**src/rtl/cpu_pkg.sv**
```systemverilog
// Shared definitions for param_cpu_core: opcodes, control-bus layout,
// FSM state encoding and status-flag bit positions.
package cpu_pkg;

  localparam logic [2:0] OP_NOP  = 3'b000;
  localparam logic [2:0] OP_ADD  = 3'b001;
  localparam logic [2:0] OP_SUB  = 3'b010;
  localparam logic [2:0] OP_AND  = 3'b011;
  localparam logic [2:0] OP_OR   = 3'b100;
  localparam logic [2:0] OP_XOR  = 3'b101;
  localparam logic [2:0] OP_MUL  = 3'b110;
  localparam logic [2:0] OP_LOAD = 3'b111;

  localparam int CTRL_OP_HI  = 7;
  localparam int CTRL_OP_LO  = 5;
  localparam int CTRL_DST_HI = 4;
  localparam int CTRL_DST_LO = 3;
  localparam int CTRL_SRC_HI = 2;
  localparam int CTRL_SRC_LO = 1;
  localparam int CTRL_BSEL   = 0;

  localparam int NUM_REGS = 4;

  typedef enum logic {
    ST_IDLE = 1'b0,
    ST_MUL  = 1'b1
  } state_e;

  localparam int F_Z = 3;
  localparam int F_C = 2;
  localparam int F_N = 1;
  localparam int F_V = 0;

  function automatic logic [3:0] pack_flags(input logic z, input logic c,
                                            input logic n, input logic v);
    logic [3:0] f;
    f      = '0;
    f[F_Z] = z;
    f[F_C] = c;
    f[F_N] = n;
    f[F_V] = v;
    return f;
  endfunction

endpackage

```
**src/rtl/cpu_alu.sv**
```systemverilog
// Single-cycle combinational ALU: ADD/SUB/AND/OR/XOR/LOAD with carry and
// signed-overflow outputs. Z and N are derived by the caller.
module cpu_alu
  import cpu_pkg::*;
#(
  parameter int WIDTH = 4
) (
  input  logic [2:0]       op_i,
  input  logic [WIDTH-1:0] a_i,
  input  logic [WIDTH-1:0] b_i,
  output logic [WIDTH-1:0] res_o,
  output logic             c_o,
  output logic             v_o
);

  logic [WIDTH:0] sum;
  logic [WIDTH:0] diff;

  assign sum  = {1'b0, a_i} + {1'b0, b_i};
  // The extra top bit of a zero-extended subtraction is the unsigned borrow.
  assign diff = {1'b0, a_i} - {1'b0, b_i};

  always_comb begin
    res_o = '0;
    c_o   = 1'b0;
    v_o   = 1'b0;
    case (op_i)
      OP_ADD: begin
        res_o = sum[WIDTH-1:0];
        c_o   = sum[WIDTH];
        v_o   = (a_i[WIDTH-1] == b_i[WIDTH-1]) && (sum[WIDTH-1] != a_i[WIDTH-1]);
      end
      OP_SUB: begin
        res_o = diff[WIDTH-1:0];
        c_o   = diff[WIDTH];
        v_o   = (a_i[WIDTH-1] != b_i[WIDTH-1]) && (diff[WIDTH-1] != a_i[WIDTH-1]);
      end
      OP_AND:  res_o = a_i & b_i;
      OP_OR:   res_o = a_i | b_i;
      OP_XOR:  res_o = a_i ^ b_i;
      OP_LOAD: res_o = a_i;
      default: res_o = '0;
    endcase
  end

endmodule

```
**src/rtl/param_cpu_core.sv**
```systemverilog
// WIDTH-bit CPU core: 4-entry register file, registered result/flags,
// valid/ready intake and a shift-add multiplier taking WIDTH cycles.
module param_cpu_core
  import cpu_pkg::*;
#(
  parameter int WIDTH = 4
) (
  input  logic             in_clk,
  input  logic             in_rst_n,
  input  logic [WIDTH-1:0] in_A,
  input  logic [WIDTH-1:0] in_B,
  input  logic [7:0]       in_ctrl_bus,
  input  logic             in_valid,
  output logic             out_ready,
  output logic [WIDTH-1:0] out_Q,
  output logic [3:0]       out_flags,
  output logic             out_valid
);

  localparam int CNT_W = $clog2(WIDTH) + 1;
  localparam logic [CNT_W-1:0] LAST_ITER = CNT_W'(WIDTH - 1);

  state_e             state_q, state_d;
  logic [WIDTH-1:0]   regs_q [NUM_REGS];
  logic [WIDTH-1:0]   q_q, q_d;
  logic [3:0]         flags_q, flags_d;
  logic               valid_q, valid_d;
  logic [2*WIDTH-1:0] mcand_q, mcand_d;
  logic [2*WIDTH-1:0] acc_q, acc_d;
  logic [WIDTH-1:0]   mplier_q, mplier_d;
  logic [CNT_W-1:0]   cnt_q, cnt_d;
  logic [1:0]         dest_q, dest_d;

  logic [2:0]         op;
  logic [1:0]         dst;
  logic [1:0]         src;
  logic               bsel;
  logic [WIDTH-1:0]   operand_b;
  logic               accept;
  logic               in_mul;

  logic [WIDTH-1:0]   alu_res;
  logic               alu_c;
  logic               alu_v;
  logic [2*WIDTH-1:0] acc_sum;
  logic [WIDTH-1:0]   wb_res;
  logic               wb_c;
  logic               wb_v;
  logic [3:0]         wb_flags;
  logic               wr_en;
  logic [1:0]         wr_idx;

  assign op   = in_ctrl_bus[CTRL_OP_HI:CTRL_OP_LO];
  assign dst  = in_ctrl_bus[CTRL_DST_HI:CTRL_DST_LO];
  assign src  = in_ctrl_bus[CTRL_SRC_HI:CTRL_SRC_LO];
  assign bsel = in_ctrl_bus[CTRL_BSEL];

  assign operand_b = bsel ? regs_q[src] : in_B;
  assign out_ready = (state_q == ST_IDLE) && in_rst_n;
  assign accept    = in_valid && out_ready;
  assign in_mul    = (state_q == ST_MUL);

  cpu_alu #(.WIDTH(WIDTH)) u_alu (
    .op_i  (op),
    .a_i   (in_A),
    .b_i   (operand_b),
    .res_o (alu_res),
    .c_o   (alu_c),
    .v_o   (alu_v)
  );

  assign acc_sum = acc_q + (mplier_q[0] ? mcand_q : '0);

  // One writeback path serves both the ALU and the multiplier so Z/N logic is shared.
  assign wb_res   = in_mul ? acc_sum[WIDTH-1:0] : alu_res;
  assign wb_c     = in_mul ? |acc_sum[2*WIDTH-1:WIDTH] : alu_c;
  assign wb_v     = in_mul ? 1'b0 : alu_v;
  assign wb_flags = pack_flags(wb_res == '0, wb_c, wb_res[WIDTH-1], wb_v);

  always_comb begin
    state_d  = state_q;
    q_d      = q_q;
    flags_d  = flags_q;
    valid_d  = 1'b0;
    wr_en    = 1'b0;
    wr_idx   = dst;
    mcand_d  = mcand_q;
    mplier_d = mplier_q;
    acc_d    = acc_q;
    cnt_d    = cnt_q;
    dest_d   = dest_q;
    case (state_q)
      ST_IDLE: begin
        if (accept) begin
          if (op == OP_MUL) begin
            mcand_d  = {{WIDTH{1'b0}}, in_A};
            mplier_d = operand_b;
            acc_d    = '0;
            cnt_d    = '0;
            dest_d   = dst;
            state_d  = ST_MUL;
          end else begin
            valid_d = 1'b1;
            if (op != OP_NOP) begin
              q_d     = wb_res;
              flags_d = wb_flags;
              wr_en   = 1'b1;
            end
          end
        end
      end
      ST_MUL: begin
        acc_d    = acc_sum;
        mcand_d  = mcand_q << 1;
        mplier_d = mplier_q >> 1;
        cnt_d    = cnt_q + 1'b1;
        // The final iteration's sum is committed directly, saving a cycle.
        if (cnt_q == LAST_ITER) begin
          valid_d = 1'b1;
          q_d     = wb_res;
          flags_d = wb_flags;
          wr_en   = 1'b1;
          wr_idx  = dest_q;
          state_d = ST_IDLE;
        end
      end
      default: state_d = ST_IDLE;
    endcase
  end

  always_ff @(posedge in_clk) begin
    if (!in_rst_n) begin
      state_q  <= ST_IDLE;
      q_q      <= '0;
      flags_q  <= '0;
      valid_q  <= 1'b0;
      mcand_q  <= '0;
      mplier_q <= '0;
      acc_q    <= '0;
      cnt_q    <= '0;
      dest_q   <= '0;
    end else begin
      state_q  <= state_d;
      q_q      <= q_d;
      flags_q  <= flags_d;
      valid_q  <= valid_d;
      mcand_q  <= mcand_d;
      mplier_q <= mplier_d;
      acc_q    <= acc_d;
      cnt_q    <= cnt_d;
      dest_q   <= dest_d;
    end
  end

  always_ff @(posedge in_clk) begin
    if (!in_rst_n) begin
      for (int i = 0; i < NUM_REGS; i++) begin
        regs_q[i] <= '0;
      end
    end else if (wr_en) begin
      regs_q[wr_idx] <= wb_res;
    end
  end

  assign out_Q     = q_q;
  assign out_flags = flags_q;
  assign out_valid = valid_q;

endmodule

```
**config.mk**
```make
export PLATFORM = asap7
export DESIGN_NAME = param_cpu_core
export DESIGN_NICKNAME = d
export VERILOG_FILES = /design/src/rtl/cpu_pkg.sv /design/src/rtl/cpu_alu.sv /design/src/rtl/param_cpu_core.sv
export SDC_FILE = /design/constraint.sdc
export NUM_CORES = 1
export LEC_CHECK = 0
export ABC_CLOCK_PERIOD_IN_PS = 2080
export BUFFER_PORTS_ARGS = -buffer_cell BUFx2_ASAP7_75t_R
export CORE_MARGIN = 0.75
export CORE_UTILIZATION = 61
export CORNER = WC
export CTS_BUF_LIST = BUFx2_ASAP7_75t_R BUFx4_ASAP7_75t_R BUFx8_ASAP7_75t_R
export DETAILED_ROUTE_END_ITERATION = 12
export GPL_TIMING_DRIVEN = 0
export PLACE_DENSITY = 0.8
export SYNTH_ARGS = -nofsm -noshare
export SYNTH_HDL_FRONTEND = slang
export SYNTH_SLANG_ARGS = --single-unit
```
**constraint.sdc**
```tcl
# times in ps, capacitances in fF
create_clock -name in_clk -period 2080 [get_ports in_clk]
set_input_delay 208 -clock in_clk [delete_from_list [all_inputs] [get_ports in_clk]]
set_output_delay 208 -clock in_clk [all_outputs]
set_load 1 [all_outputs]
```
---- Yosys cells after proc, flatten, opt, wreduce, memory -nomap -nowiden ----
Memory sizes are Yosys's and may differ from the RTL's.
Index checks and enable logic that the tools add are counted.
cells by class
  add/subtract/negate cells ............... 4
  eq/ne operators ......................... 17
  muxes and demuxes ....................... 51
  bitwise logic cells ..................... 4
  reductions and logical operators ........ 11
operator list
  cell                                                                    number
  4-bit 2-to-1 mux                                                        13
  8-bit 2-to-1 mux                                                        5
  8-bit one-hot mux with 2 select lines                                   2
  4-bit one-hot mux with 2 select lines                                   3
  4-bit one-hot mux with 6 select lines                                   1
  1-bit 2-to-1 mux                                                        16
  3-bit equality test (second input constant)                             4
  1-bit one-hot mux with 2 select lines                                   5
  3-bit by 2-bit equality test with 1-bit output (second input constant)  3
  8-bit adder                                                             1
  4-bit OR reduction                                                      2
  2-bit 2-to-1 mux                                                        3
  3-bit 2-to-1 mux                                                        2
  2-bit by 1-bit != test with 1-bit output (second input constant)        3
  3-bit one-hot mux with 2 select lines                                   1
  4-bit by 4-bit adder with 5-bit output                                  1
  4-bit by 4-bit subtractor with 5-bit output                             1
  4-bit bitwise AND                                                       1
  1-bit logical AND                                                       4
  4-bit zero test                                                         1
  2-bit != test (second input constant)                                   2
  4-bit OR                                                                1
  4-bit AND reduction                                                     1
  4-bit bitwise XOR                                                       1
  other kinds (8)                                                         10
storage, ports and cells
  register bits ........................... 35
  memory bits (writable) .................. 16
  bits of input ports ..................... 19
  output and inout port bits .............. 10
  word-level logic and storage cells ...... 97
  memories kept ........................... 1
memory list
  memory  depth  width  read ports  clocked after Yosys merged registers in  write ports  line                  text
  regs_q  4      4      1           0                                        4            param_cpu_core.sv:24  logic [WIDTH-1:0] regs_q [NUM_REGS];

---- Depth between registers and ports, before layout ----
Gate-level depths: netlist of the first run.
An unclocked memory read counts as a cell.
  word-level depth ........................ 11
  depth in mapped cells ................... 16
  depth with buffers taken out ............ 13

---- Modules after synthesis ----
A second synthesis of the first run with hierarchy kept.
second synthesis, totals
  cells, all modules ...................... 443
  area total of the unflattened synthesis .. 53.188 um^2
by module, submodules not included
  module          instances  cells an instance  area each (um^2)  seq. area each (um^2)
  param_cpu_core  1          360                44.965            14.580
  cpu_alu         1          83                 8.223             0.000

---- Least setup slack after synthesis of the first run ----
No wires, ideal clock.
  path kind ............................... input-to-reg
  start point ............................. input port in_ctrl_bus[1]
  end point ............................... register flags_q[1] (netlist: out_flags[1])
  setup time .............................. 8.2 ps
  arrival time ............................ 829.4 ps
  required time ........................... 2071.8 ps
  path slack .............................. 1242.4 ps
  stages on the path ...................... 16
  buffers on the path ..................... 3
  path through ............................ BUFx12f -> BUFx12f -> NAND2x1 -> OA21x2 -> OA222x2 -> INVx1 -> FAx1 -> FAx1 -> INVx1 -> FAx1 -> INVx1 -> AO32x1 -> OA21x2 -> AO221x2 -> AO32x1 -> BUFx3
on the way
  cells in the longest elaborated chain, start to end .. 9
  elaborated cells on any way between the ends .. 14
  those cells by class .................... 2 x add/sub; 8 x mux; 3 x bitwise; 1 x memory
ends and longest elaborated chain
  item                                                                 line                   text
  from (decl)                                                          param_cpu_core.sv:12   input logic [7:0] in_ctrl_bus,
  memory 4 x 4 bit (*)                                                 -
  4-bit 2-to-1 mux (*)                                                 param_cpu_core.sv:58   assign operand_b = bsel ? regs_q[src] : in_B;
  4-bit by 4-bit subtractor with 5-bit output (tied with other cells)  cpu_alu.sv:21          assign diff = {1'b0, a_i} - {1'b0, b_i};
  4-bit one-hot mux with 6 select lines (*)                            cpu_alu.sv:27          case (op_i)
  4-bit 2-to-1 mux (*)                                                 param_cpu_core.sv:75   assign wb_res = in_mul ? acc_sum[WIDTH-1:0] : alu_res;
  4-bit 2-to-1 mux                                                     param_cpu_core.sv:104  if (op != OP_NOP) begin
  4-bit 2-to-1 mux                                                     param_cpu_core.sv:95   if (op == OP_MUL) begin
  4-bit 2-to-1 mux                                                     param_cpu_core.sv:94   if (accept) begin
  4-bit one-hot mux with 2 select lines (*)                            param_cpu_core.sv:92   case (state_q)
  to (signal assigned)                                                 param_cpu_core.sv:145  flags_q <= flags_d;
  to (decl)                                                            param_cpu_core.sv:26   logic [3:0] flags_q, flags_d;
Mark *: on every way between the ends. The rest lies on a longest branch, timed or not. The select of a mux whose other input is x is not followed.
A chain may end at the register's enable or synchronous reset.

---- Final worst setup path of the first run ----
Ends and elaborated chain as after synthesis.

==> results of run 1 <==
[worst max-delay path, delay by kind of cell]
family                   cells  cell delay, ps
AO/OA/AOI/OAI                6             304
adder cells (fa/ha/maj)      3             178
buffers and inverters        6             174
AND/OR/NAND/NOR              1              16
[layout by cell type (no fill, tap or decap), types with 3 or more instances in the layout]
| cell type | count |
|---|---|
| OA211x2 | 12 |
| OAI22x1 | 4 |
| NOR2x1 | 22 |
| OR3x1 | 29 |
| OAI21x1 | 9 |
| XNOR2x2 | 10 |
| DFFHQNx1 | 50 |
| AOI221x1 | 3 |
| AO32x1 | 9 |
| OR2x2 | 11 |
| AOI21x1 | 4 |
| INVx1 | 51 |
| BUFx2 | 54 |
| AO21x1 | 29 |
| OA21x2 | 25 |
| BUFx6f | 3 |
| AND2x2 | 11 |
| FAx1 | 7 |
| NAND2x1 | 30 |
| AND3x1 | 26 |
| MAJx2 | 3 |
| OA222x2 | 5 |
[cells in the mapped netlist (all sizes together) (2+ instances only)]
master,count
INV,52
DFFHQN,50
BUF,34
AO21,30
NAND2,30
OR3,29
AND3,26
OA21,25
NOR2,22
AND2,12
OA211,12
OR2,11
XNOR2,11
AO32,9
OAI21,9
FA,7
OA222,5
AOI21,4
OAI22,4
AO221,3
AOI221,3
MAJ,3
AND4,2
OA22,2
OR4,2
XOR2,2
[metal layers]
layer	wire, um	up-vias	GRT usage [%]
M7	0	-	0
M6	0	0	0
M5	18	0	2.18
M4	80	23	2.06
M3	460	215	21.2
M2	368	1970	25.7
M1	-	1421	-
[per-stage QoR]
| stage | setup slack, ps | total power, mW | hold slack (ps) |
|---|---|---|---|
| finish | 1285 | 0.0459 | 75.2 |
| floorplan | 1242 | 0.0344 | 74.3 |
| detailed placement | 1196 | 0.0366 | 76.8 |
| CTS | 1291 | 0.0458 | 74.8 |
| global route | 1273 | 0.0470 | 79.3 |
| global placement | 1199 | 0.0365 | 76.7 |
[how the worst max path moves through the flow]
stage	from	end	slack (ps)	depth (start not counted)
2_1_floorplan	in_ctrl_bus[1]	out_flags[1]	1242	16
3_3_place_gp	in_ctrl_bus[1]	out_flags[1]	1199	16
3_5_place_dp	in_ctrl_bus[1]	out_flags[1]	1196	16
4_1_cts	in_ctrl_bus[1]	out_flags[1]	1291	16
5_1_grt	in_ctrl_bus[1]	out_flags[1]	1273	16
6_report	in_ctrl_bus[1]	out_flags[1]	1285	16
[cell families after synthesis]
family	share of synthesized area [%]
simple gates	24.3
compound gates	26.4
buf+inv	11.4
flops	29.9
xor+xnor	4.30
fa+ha+maj	3.73
[sequential cells by signal, summed over array words and instances (netlist names)]
| signal | cells |
|---|---|
| regs_q | 16 |
| acc_q | 8 |
| mcand_q | 8 |
| mplier_q | 4 |
| out_flags | 4 |
| cnt_q | 3 |
| out_Q | 3 |
| dest_q | 2 |
| in_mul | 1 |
| out_valid | 1 |
[layout make-up]
cell class / instances / area, um^2
Inverter: 52 / 2.29
Multi-Input combinational cell: 268 / 28.6
Clock inverter: 3 / 0.248
Clock buffer: 5 / 0.365
Tap cell: 64 / 1.87
Fill cell: 453 / 23.9
Timing Repair Buffer: 25 / 1.82
Sequential cell: 50 / 14.6
Buffer: 34 / 3.30
[power by group through the flow]
stage / logic [mW] / registers, mW / clock network, mW
after detailed placement: 0.0117 / 0.0249 / 0
after global routing: 0.0123 / 0.0240 / 0.0107
after CTS: 0.0117 / 0.0240 / 0.0101
after floorplan: 0.00954 / 0.0248 / 0
after global placement: 0.0116 / 0.0249 / 0
final: 0.0118 / 0.0240 / 0.0102
==> impl_metrics.json, run 1 <==
{
  "firstDrtPassIters": 4,
  "r2r_start": "mplier_q[0]",
  "power_leakage_nw": 668,
  "worst_pin_slew_ps": 152,
  "globalplace.congestion": 0.560,
  "via_per_inst": 7.24,
  "whs_endpoint": "out_flags[3]",
  "period_minus_slack_ps": 795,
  "finalHoldViolations": 0,
  "pin_count": 29,
  "min_from": "out_flags[3]",
  "final-max-slew-violation-count": 0,
  "ys.flop_type": "DFFHQNx1",
  "worst-path-max-fanout": 10,
  "ctsResizeCount": 0,
  "dp_cells": 493,
  "fin_util_pct": 69.0,
  "min_path_type": "reg -> reg",
  "relSlewSlack_pct": 52.6,
  "synth_seq_area_share_pct": 29.9,
  "timing.fmax_mhz": 1260,
  "yosysTopAreaCell": "DFFHQNx1",
  "holdPathStages": 1,
  "instances_no_fill": 501,
  "syn_inst": 404,
  "nNetsFinal": 462,
  "h-tree-depth": 2,
  "cts_tree": "done",
  "die_h_um": 10.4,
  "critPathSlowestCell": "AO221x2",
  "grt_pass1_vias": 3240,
  "syn_avg_cell_area_um2": 0.121,
  "drt_wl_total_um": 928,
  "worstSetupPathType": "in -> reg",
  "worst_r2r_path_depth": 15,
  "cts_setup_buffers": 0,
  "power_frac_clock_pct": 22.2,
  "numClockSinks": 50,
  "clock_latency_ps": 90,
  "rsz0062_at_grt": "no",
  "p_sw_share_pct": 30.1,
  "grt_max_degree": 17,
  "cts_made_buffers": 5,
  "required_ps": 2170,
  "dr_total_vias": 3629,
  "track_usage_pct": 10.6,
  "critPathLaunchType": "primary input",
  "wl_per_cell_um": 1.85,
  "combinationalPowerShare_pct": 25.6,
  "cap_violations": 0,
  "p_per_area_nw_per_um2": 864,
  "postCtsHoldBufs": 0,
  "final-setup-viol-count": 0,
  "synth_cell_types": 42,
  "fin_area_um2": 53.1,
  "cpPeakStageDelay_ps": 74,
  "cts-root-buf": "BUFx2",
  "p_sw_mw": 0.0138,
  "regToRegSetupSlack_ps": 1303,
  "fin_setup_tns_ps": 0,
  "ys_seq_elements": 50,
  "postRouteAntennaNets": 0,
  "yosysWarningCount": 1,
  "finClkSkew_ps": 12.0,
  "drc_errors": 0,
  "synth-async-reset-ratio_pct": 0,
  "worstPathCellList": "BUFx12f, BUFx12f, NAND2x1, OA21x2, OA222x2, INVx1, FAx1, FAx1, INVx1, FAx1, INVx1, AO32x1, OA21x2, AO221x2, AO32x1, BUFx3",
  "r2r_end": "out_flags[2]",
  "syn-cell-area_um2": 48.8,
  "status": "finished, final reports clean",
  "worst_ep_arrival_time_ps": 884,
  "clockBufferDepth": 2,
  "dp_hpwl_um": 709,
  "p_int_mw": 0.0314,
  "n_antenna_cell": 0,
  "p_seq_share_pct": 52.2,
  "overflow": 0,
  "synthTopCellsByArea": "DFFHQNx1, NAND2x1, OA21x2",
  "coreArea_um2": 77.0,
  "rows": 32,
  "placed_cell_area_um2": 52.5,
  "synth_top_cell_area_share_pct": 29.9,
  "drive_gt1_share_pct": 35.5,
  "period_share_pct": 38.2,
  "initial_core_util_pct": 63.4,
  "port_buffers": 25,
  "drt_iter0_markers": 63,
  "die_area_um2": 109,
  "synthToLayoutAreaGrowth_pct": 8.81,
  "ir_drop_mv": 0.347,
  "path_clk_slew_ps": 71,
  "die_x_um": 10.4,
  "grt_pass1_wl_um": 1500,
  "worst_setup_path_end_kind": "flop",
  "synth_nets": 430
}
Note: power is estimated with default switching activity, not from simulation.
==> run 2, diff against run 1 <==
--- a/config.mk
+++ b/config.mk
@@ -5,7 +5,7 @@
 export SDC_FILE = /design/constraint.sdc
 export NUM_CORES = 1
 export LEC_CHECK = 0
-export ABC_CLOCK_PERIOD_IN_PS = 2080
+export ABC_CLOCK_PERIOD_IN_PS = 780
 export BUFFER_PORTS_ARGS = -buffer_cell BUFx2_ASAP7_75t_R
 export CORE_MARGIN = 0.75
 export CORE_UTILIZATION = 61
==> constraint.sdc (replaced) <==
# times in ps, capacitances in fF
create_clock -name in_clk -period 780 [get_ports in_clk]
set_input_delay 78 -clock in_clk [delete_from_list [all_inputs] [get_ports in_clk]]
set_output_delay 78 -clock in_clk [all_outputs]
set_load 1 [all_outputs]
==> impl_metrics.json, run 2 (synthesized netlist as in run 1, its figures left out) <==
{
  "placed_cell_area_um2": 52.5,
  "finClkSkew_ps": 11.8,
  "n_antenna_cell": 0,
  "drt_iter0_markers": 65,
  "wl_per_cell_um": 1.84,
  "pin_count": 29,
  "finalHoldViolations": 0,
  "cts_tree": "done",
  "die_area_um2": 109,
  "numClockSinks": 50,
  "power_leakage_nw": 669,
  "cap_violations": 0,
  "mostFrequentLayoutCells": "BUFx2, INVx1, DFFHQNx1",
  "worst-path-max-fanout": 10,
  "dp_slack_ps": 18.9,
  "grt_use_m3_pct": 21.2,
  "fin_setup_tns_ps": 0,
  "postRouteAntennaNets": 0,
  "drive_gt1_share_pct": 35.6,
  "die_x_um": 10.4,
  "required_ps": 850,
  "grt_max_degree": 17,
  "postCtsHoldBufs": 0,
  "grtUsagem2_pct": 25.7,
  "status": "finished, final reports clean",
  "period_minus_slack_ps": 743,
  "path_clk_slew_ps": 73,
  "relSlewSlack_pct": 53.1,
  "drt_wl_total_um": 925,
  "p_seq_share_pct": 52.6,
  "top_usage_layer": "M2",
  "rsz0062_at_grt": "no",
  "grt_pass1_vias": 3240,
  "clock_latency_ps": 90,
  "largest_reg_flops": 16,
  "ir_drop_mv": 0.920,
  "synthToLayoutAreaGrowth_pct": 8.96,
  "coreArea_um2": 77.0,
  "track_usage_pct": 10.6,
  "dp_hpwl_um": 709,
  "grt_use_m4_pct": 2.06,
  "combinationalPowerShare_pct": 25.2,
  "fill_cells": 452,
  "worst_ep_arrival_time_ps": 812,
  "rows": 32,
  "dp_cells": 493,
  "initial_core_util_pct": 63.4,
  "layout_setup_ws_ps": 37.3,
  "grt_pass1_wl_um": 1500,
  "clockBufferDepth": 2,
  "final-setup-viol-count": 0,
  "layout_commonest_cell": "BUFx2",
  "finalPower_mw": 0.121,
  "cpPeakStageDelay_ps": 95,
  "worst_setup_path_end_kind": "flop",
  "power_frac_clock_pct": 22.3,
  "port_buffers": 25,
  "drc_errors": 0,
  "instances_no_fill": 502,
  "min_path_type": "in -> reg",
  "firstDrtPassIters": 4,
  "multiInputGateArea_um2": 28.6,
  "die_h_um": 10.4,
  "globalplace.congestion": 0.560,
  "reg_top3": "regs_q (16), acc_q (8), mcand_q (8)",
  "timing.fmax_mhz": 1350,
  "final-max-slew-violation-count": 0,
  "p_per_area_nw_per_um2": 2280,
  "cts-root-buf": "BUFx2",
  "h-tree-depth": 2,
  "p_sw_share_pct": 30.3,
  "nNetsFinal": 463,
  "dr_total_vias": 3658,
  "regMostFlops": "regs_q",
  "critPathSlowestCell": "DFFHQNx1",
  "worstSetupPathType": "reg -> reg",
  "worst_pin_slew_ps": 150,
  "seq_area_um2": 14.6,
  "via_per_inst": 7.29,
  "worstPathCellList": "BUFx2, OR3x1, FAx1, INVx1, OA21x2, OA222x2, BUFx2, FAx1, XOR2x2, OR3x1, AO21x1, NOR2x1, OA211x2, NAND2x1, AND3x1",
  "fin_area_um2": 53.2,
  "period_share_pct": 95.2,
  "critPathLaunchType": "flop",
  "p_int_mw": 0.0837,
  "overflow": 0,
  "cts_made_buffers": 5,
  "p_sw_mw": 0.0367
}
==> run 2: cell count changes in the layout (fill, tap and decap cells not counted), sizes merged <==
cell	delta
BUF	+1
==> run 2: path summary, 6_finish.rpt <==
check,depth (start not counted),slack [ps],end,startpoint
worst min-delay path,3,18,regs_q[1][0],in_rst_n
worst max register to register,15,37,out_flags[2],mplier_q[0]
worst min register to register,1,75,out_flags[3],out_flags[3]
worst max-delay path,15,37,out_flags[2],mplier_q[0]
==> run 2: repair_timing <==
action,4_1_cts,5_1_grt
hold endpoints to repair,0,0
setup endpoints to repair,0,1
setup buffers,0,1
gates resized for setup,0,0
==> run 2: power groups by stage <==
stage,Combinational (mW),Clock (mW),Sequential [mW]
2_1_floorplan,0.0246,0,0.0660
3_3_place_gp,0.0301,0,0.0661
3_5_place_dp,0.0302,0,0.0662
4_1_cts,0.0304,0.0270,0.0637
5_1_grt,0.0319,0.0286,0.0638
6_report,0.0305,0.0270,0.0637
==> run 2: layer usage <==
layer	up-vias	wire [um]
M7	-	0
M3	209	453
M5	0	18
M6	0	0
M1	1424	-
M4	22	83
M2	2003	370
==> run 2: layout make-up <==
type	count	share of cell area [%]
multi-input cells	268	53.9
flip-flops and latches	50	27.4
plain buffers	34	6.20
inverters	52	4.30
repair buffers	26	3.56
well taps	64	3.51
clock buffers	5	0.685
clock inverters	3	0.466
==> run 2: per-stage QoR <==
step | hold slack, ps | util, %
2_1_floorplan | 74.3 | -
3_3_place_gp | 76.7 | 68.2
3_5_place_dp | 76.8 | 68.2
4_1_cts | 17.0 | 69.0
5_1_grt | 15.1 | 69.1
6_report | 18.1 | 69.1
==> run 2: worst max-delay path, delay by kind of cell, from the launching register on <==
family | cells | cell delay, ps
AOI/OAI and AO/OA | 4 | 187
buffers and inverters | 3 | 128
xor gates and xnor gates | 1 | 50
and+or+nand+nor | 5 | 159
DFF | 1 | 95
adders and majority gates | 2 | 107
==> run 3, diff against run 2 <==
--- a/config.mk
+++ b/config.mk
@@ -14,6 +14,7 @@
 export DETAILED_ROUTE_END_ITERATION = 12
 export GPL_TIMING_DRIVEN = 0
 export PLACE_DENSITY = 0.8
+export RECOVER_POWER = 25
 export SYNTH_ARGS = -nofsm -noshare
 export SYNTH_HDL_FRONTEND = slang
 export SYNTH_SLANG_ARGS = --single-unit
==> impl_metrics.json, run 3 (synthesized netlist as in run 1, its figures left out) <==
{
  "status": "finished, final reports clean",
  "n_antenna_cell": 0,
  "cap_violations": 0,
  "overflow": 0,
  "multiInputGateArea_um2": 28.6,
  "fin_util_pct": 69.0,
  "power_leakage_nw": 666,
  "coreArea_um2": 77.0,
  "dr_total_vias": 3652,
  "cts-root-buf": "BUFx2",
  "worst_ep_arrival_time_ps": 813,
  "largest_reg_flops": 16,
  "nNetsFinal": 463,
  "timing.fmax_mhz": 1350,
  "path_clk_slew_ps": 73,
  "dp_hpwl_um": 709,
  "rsz0062_at_grt": "no",
  "port_buffers": 25,
  "fill_cells": 452,
  "grt_pass1_wl_um": 1500,
  "period_minus_slack_ps": 743,
  "firstDrtPassIters": 4,
  "grt_pass1_vias": 3240,
  "ir_drop_mv": 0.920,
  "drive_gt1_share_pct": 35.6,
  "layout_commonest_cell": "BUFx2",
  "via_per_inst": 7.27,
  "cts_made_buffers": 5,
  "layout_setup_ws_ps": 36.9,
  "final-max-slew-violation-count": 0,
  "p_per_area_nw_per_um2": 2280,
  "reg_top3": "regs_q (16), acc_q (8), mcand_q (8)",
  "synthToLayoutAreaGrowth_pct": 8.81,
  "h-tree-depth": 2,
  "worst-path-max-fanout": 10,
  "mostFrequentLayoutCells": "BUFx2, INVx1, DFFHQNx1",
  "rows": 32,
  "finalHoldViolations": 0,
  "postRouteAntennaNets": 0,
  "clockBufferDepth": 2,
  "dp_slack_ps": 18.9,
  "drt_iter0_markers": 61,
  "seq_area_um2": 14.6,
  "relSlewSlack_pct": 53.0,
  "drt_wl_total_um": 925,
  "period_share_pct": 95.3,
  "pin_count": 29,
  "grt_max_degree": 17,
  "initial_core_util_pct": 63.4,
  "worstPathCellList": "BUFx2, OR3x1, FAx1, INVx1, OA21x2, OA222x2, BUFx2, FAx1, XOR2x2, OR3x1, AO21x1, NOR2x1, OA211x2, NAND2x1, AND3x1",
  "finClkSkew_ps": 11.6,
  "track_usage_pct": 10.6,
  "fin_setup_tns_ps": 0,
  "wl_per_cell_um": 1.84,
  "clock_latency_ps": 89,
  "cpPeakStageDelay_ps": 95,
  "regMostFlops": "regs_q",
  "globalplace.congestion": 0.560,
  "critPathLaunchType": "flop",
  "die_area_um2": 109,
  "drc_errors": 0,
  "required_ps": 850,
  "worst_setup_path_end_kind": "flop",
  "die_x_um": 10.4,
  "worst_pin_slew_ps": 150,
  "numClockSinks": 50,
  "worstSetupPathType": "reg -> reg",
  "min_path_type": "in -> reg",
  "critPathSlowestCell": "DFFHQNx1",
  "die_h_um": 10.4,
  "final-setup-viol-count": 0,
  "cts_tree": "done"
}
[run 3: changes by cell type in the layout (fill, tap and decap cells not counted)]
cell	before	now
BUFx2	55	56
BUFx6f	3	2
[run 3: area by class of cell]
type                    instances  share of cell area, %
clock buffers                   5                  0.686
well taps                      64                   3.51
clock inverters                 3                  0.467
flip-flops and latches         50                   27.5
plain buffers                  34                   6.07
repair buffers                 26                   3.57
inverters                      52                   4.31
multi-input cells             268                   53.9
[run 3: timing repair]
| item | in CTS | in global routing |
|---|---|---|
| hold buffers | 0 | 0 |
| endpoints found under the setup margin | 0 | 1 |
| setup buffers | 0 | 1 |
| gates resized for setup | 0 | 0 |
[run 3: power by group]
part / switching [mW] / internal, mW
Clock: 0.0202 / 0.00682
Combinational: 0.0155 / 0.0144
Sequential: 0.00106 / 0.0625
Total: 0.0367 / 0.0837
[run 3: through the flow]
stage	power, mW	hold WS, ps	instance area (um^2)	std cells
floorplan	0.0906	74.3	48.8	404
global placement	0.0962	76.7	52.5	493
detailed placement	0.0964	76.8	52.5	493
CTS	0.121	17.0	53.1	501
global route	0.124	15.1	53.1	502
finish	0.121	18.1	53.1	502
[run 3: final timing paths]
kind / slack (ps) / cells past startpoint / start / endpoint
setup reg to reg: 37 / 15 / mplier_q[0] / out_flags[2]
hold reg to reg: 75 / 1 / out_flags[3] / out_flags[3]
hold / removal: 18 / 3 / in_rst_n / regs_q[1][0]
setup / recovery: 37 / 15 / mplier_q[0] / out_flags[2]
[run 3: layer usage]
layer / wire length (um) / GRT usage (%) / up-vias / part of all wire [%]
M1: - / - / 1424 / -
M2: 368 / 25.7 / 1994 / 40
M3: 453 / 21.2 / 212 / 49
M4: 85 / 2.06 / 22 / 9.2
M5: 18 / 2.18 / 0 / 1.9
M6: 0 / 0 / 0 / 0
M7: 0 / 0 / - / 0
[run 3: critical path: cells and delay by family (launching register included)]
family                   cells  cell delay (ps)
adder cells (fa/ha/maj)      2              107
flip-flops                   1               95
AND/OR/NAND/NOR              5              159
buffers and inverters        3              128
XOR/XNOR                     1               50
AO/OA/AOI/OAI                4              187
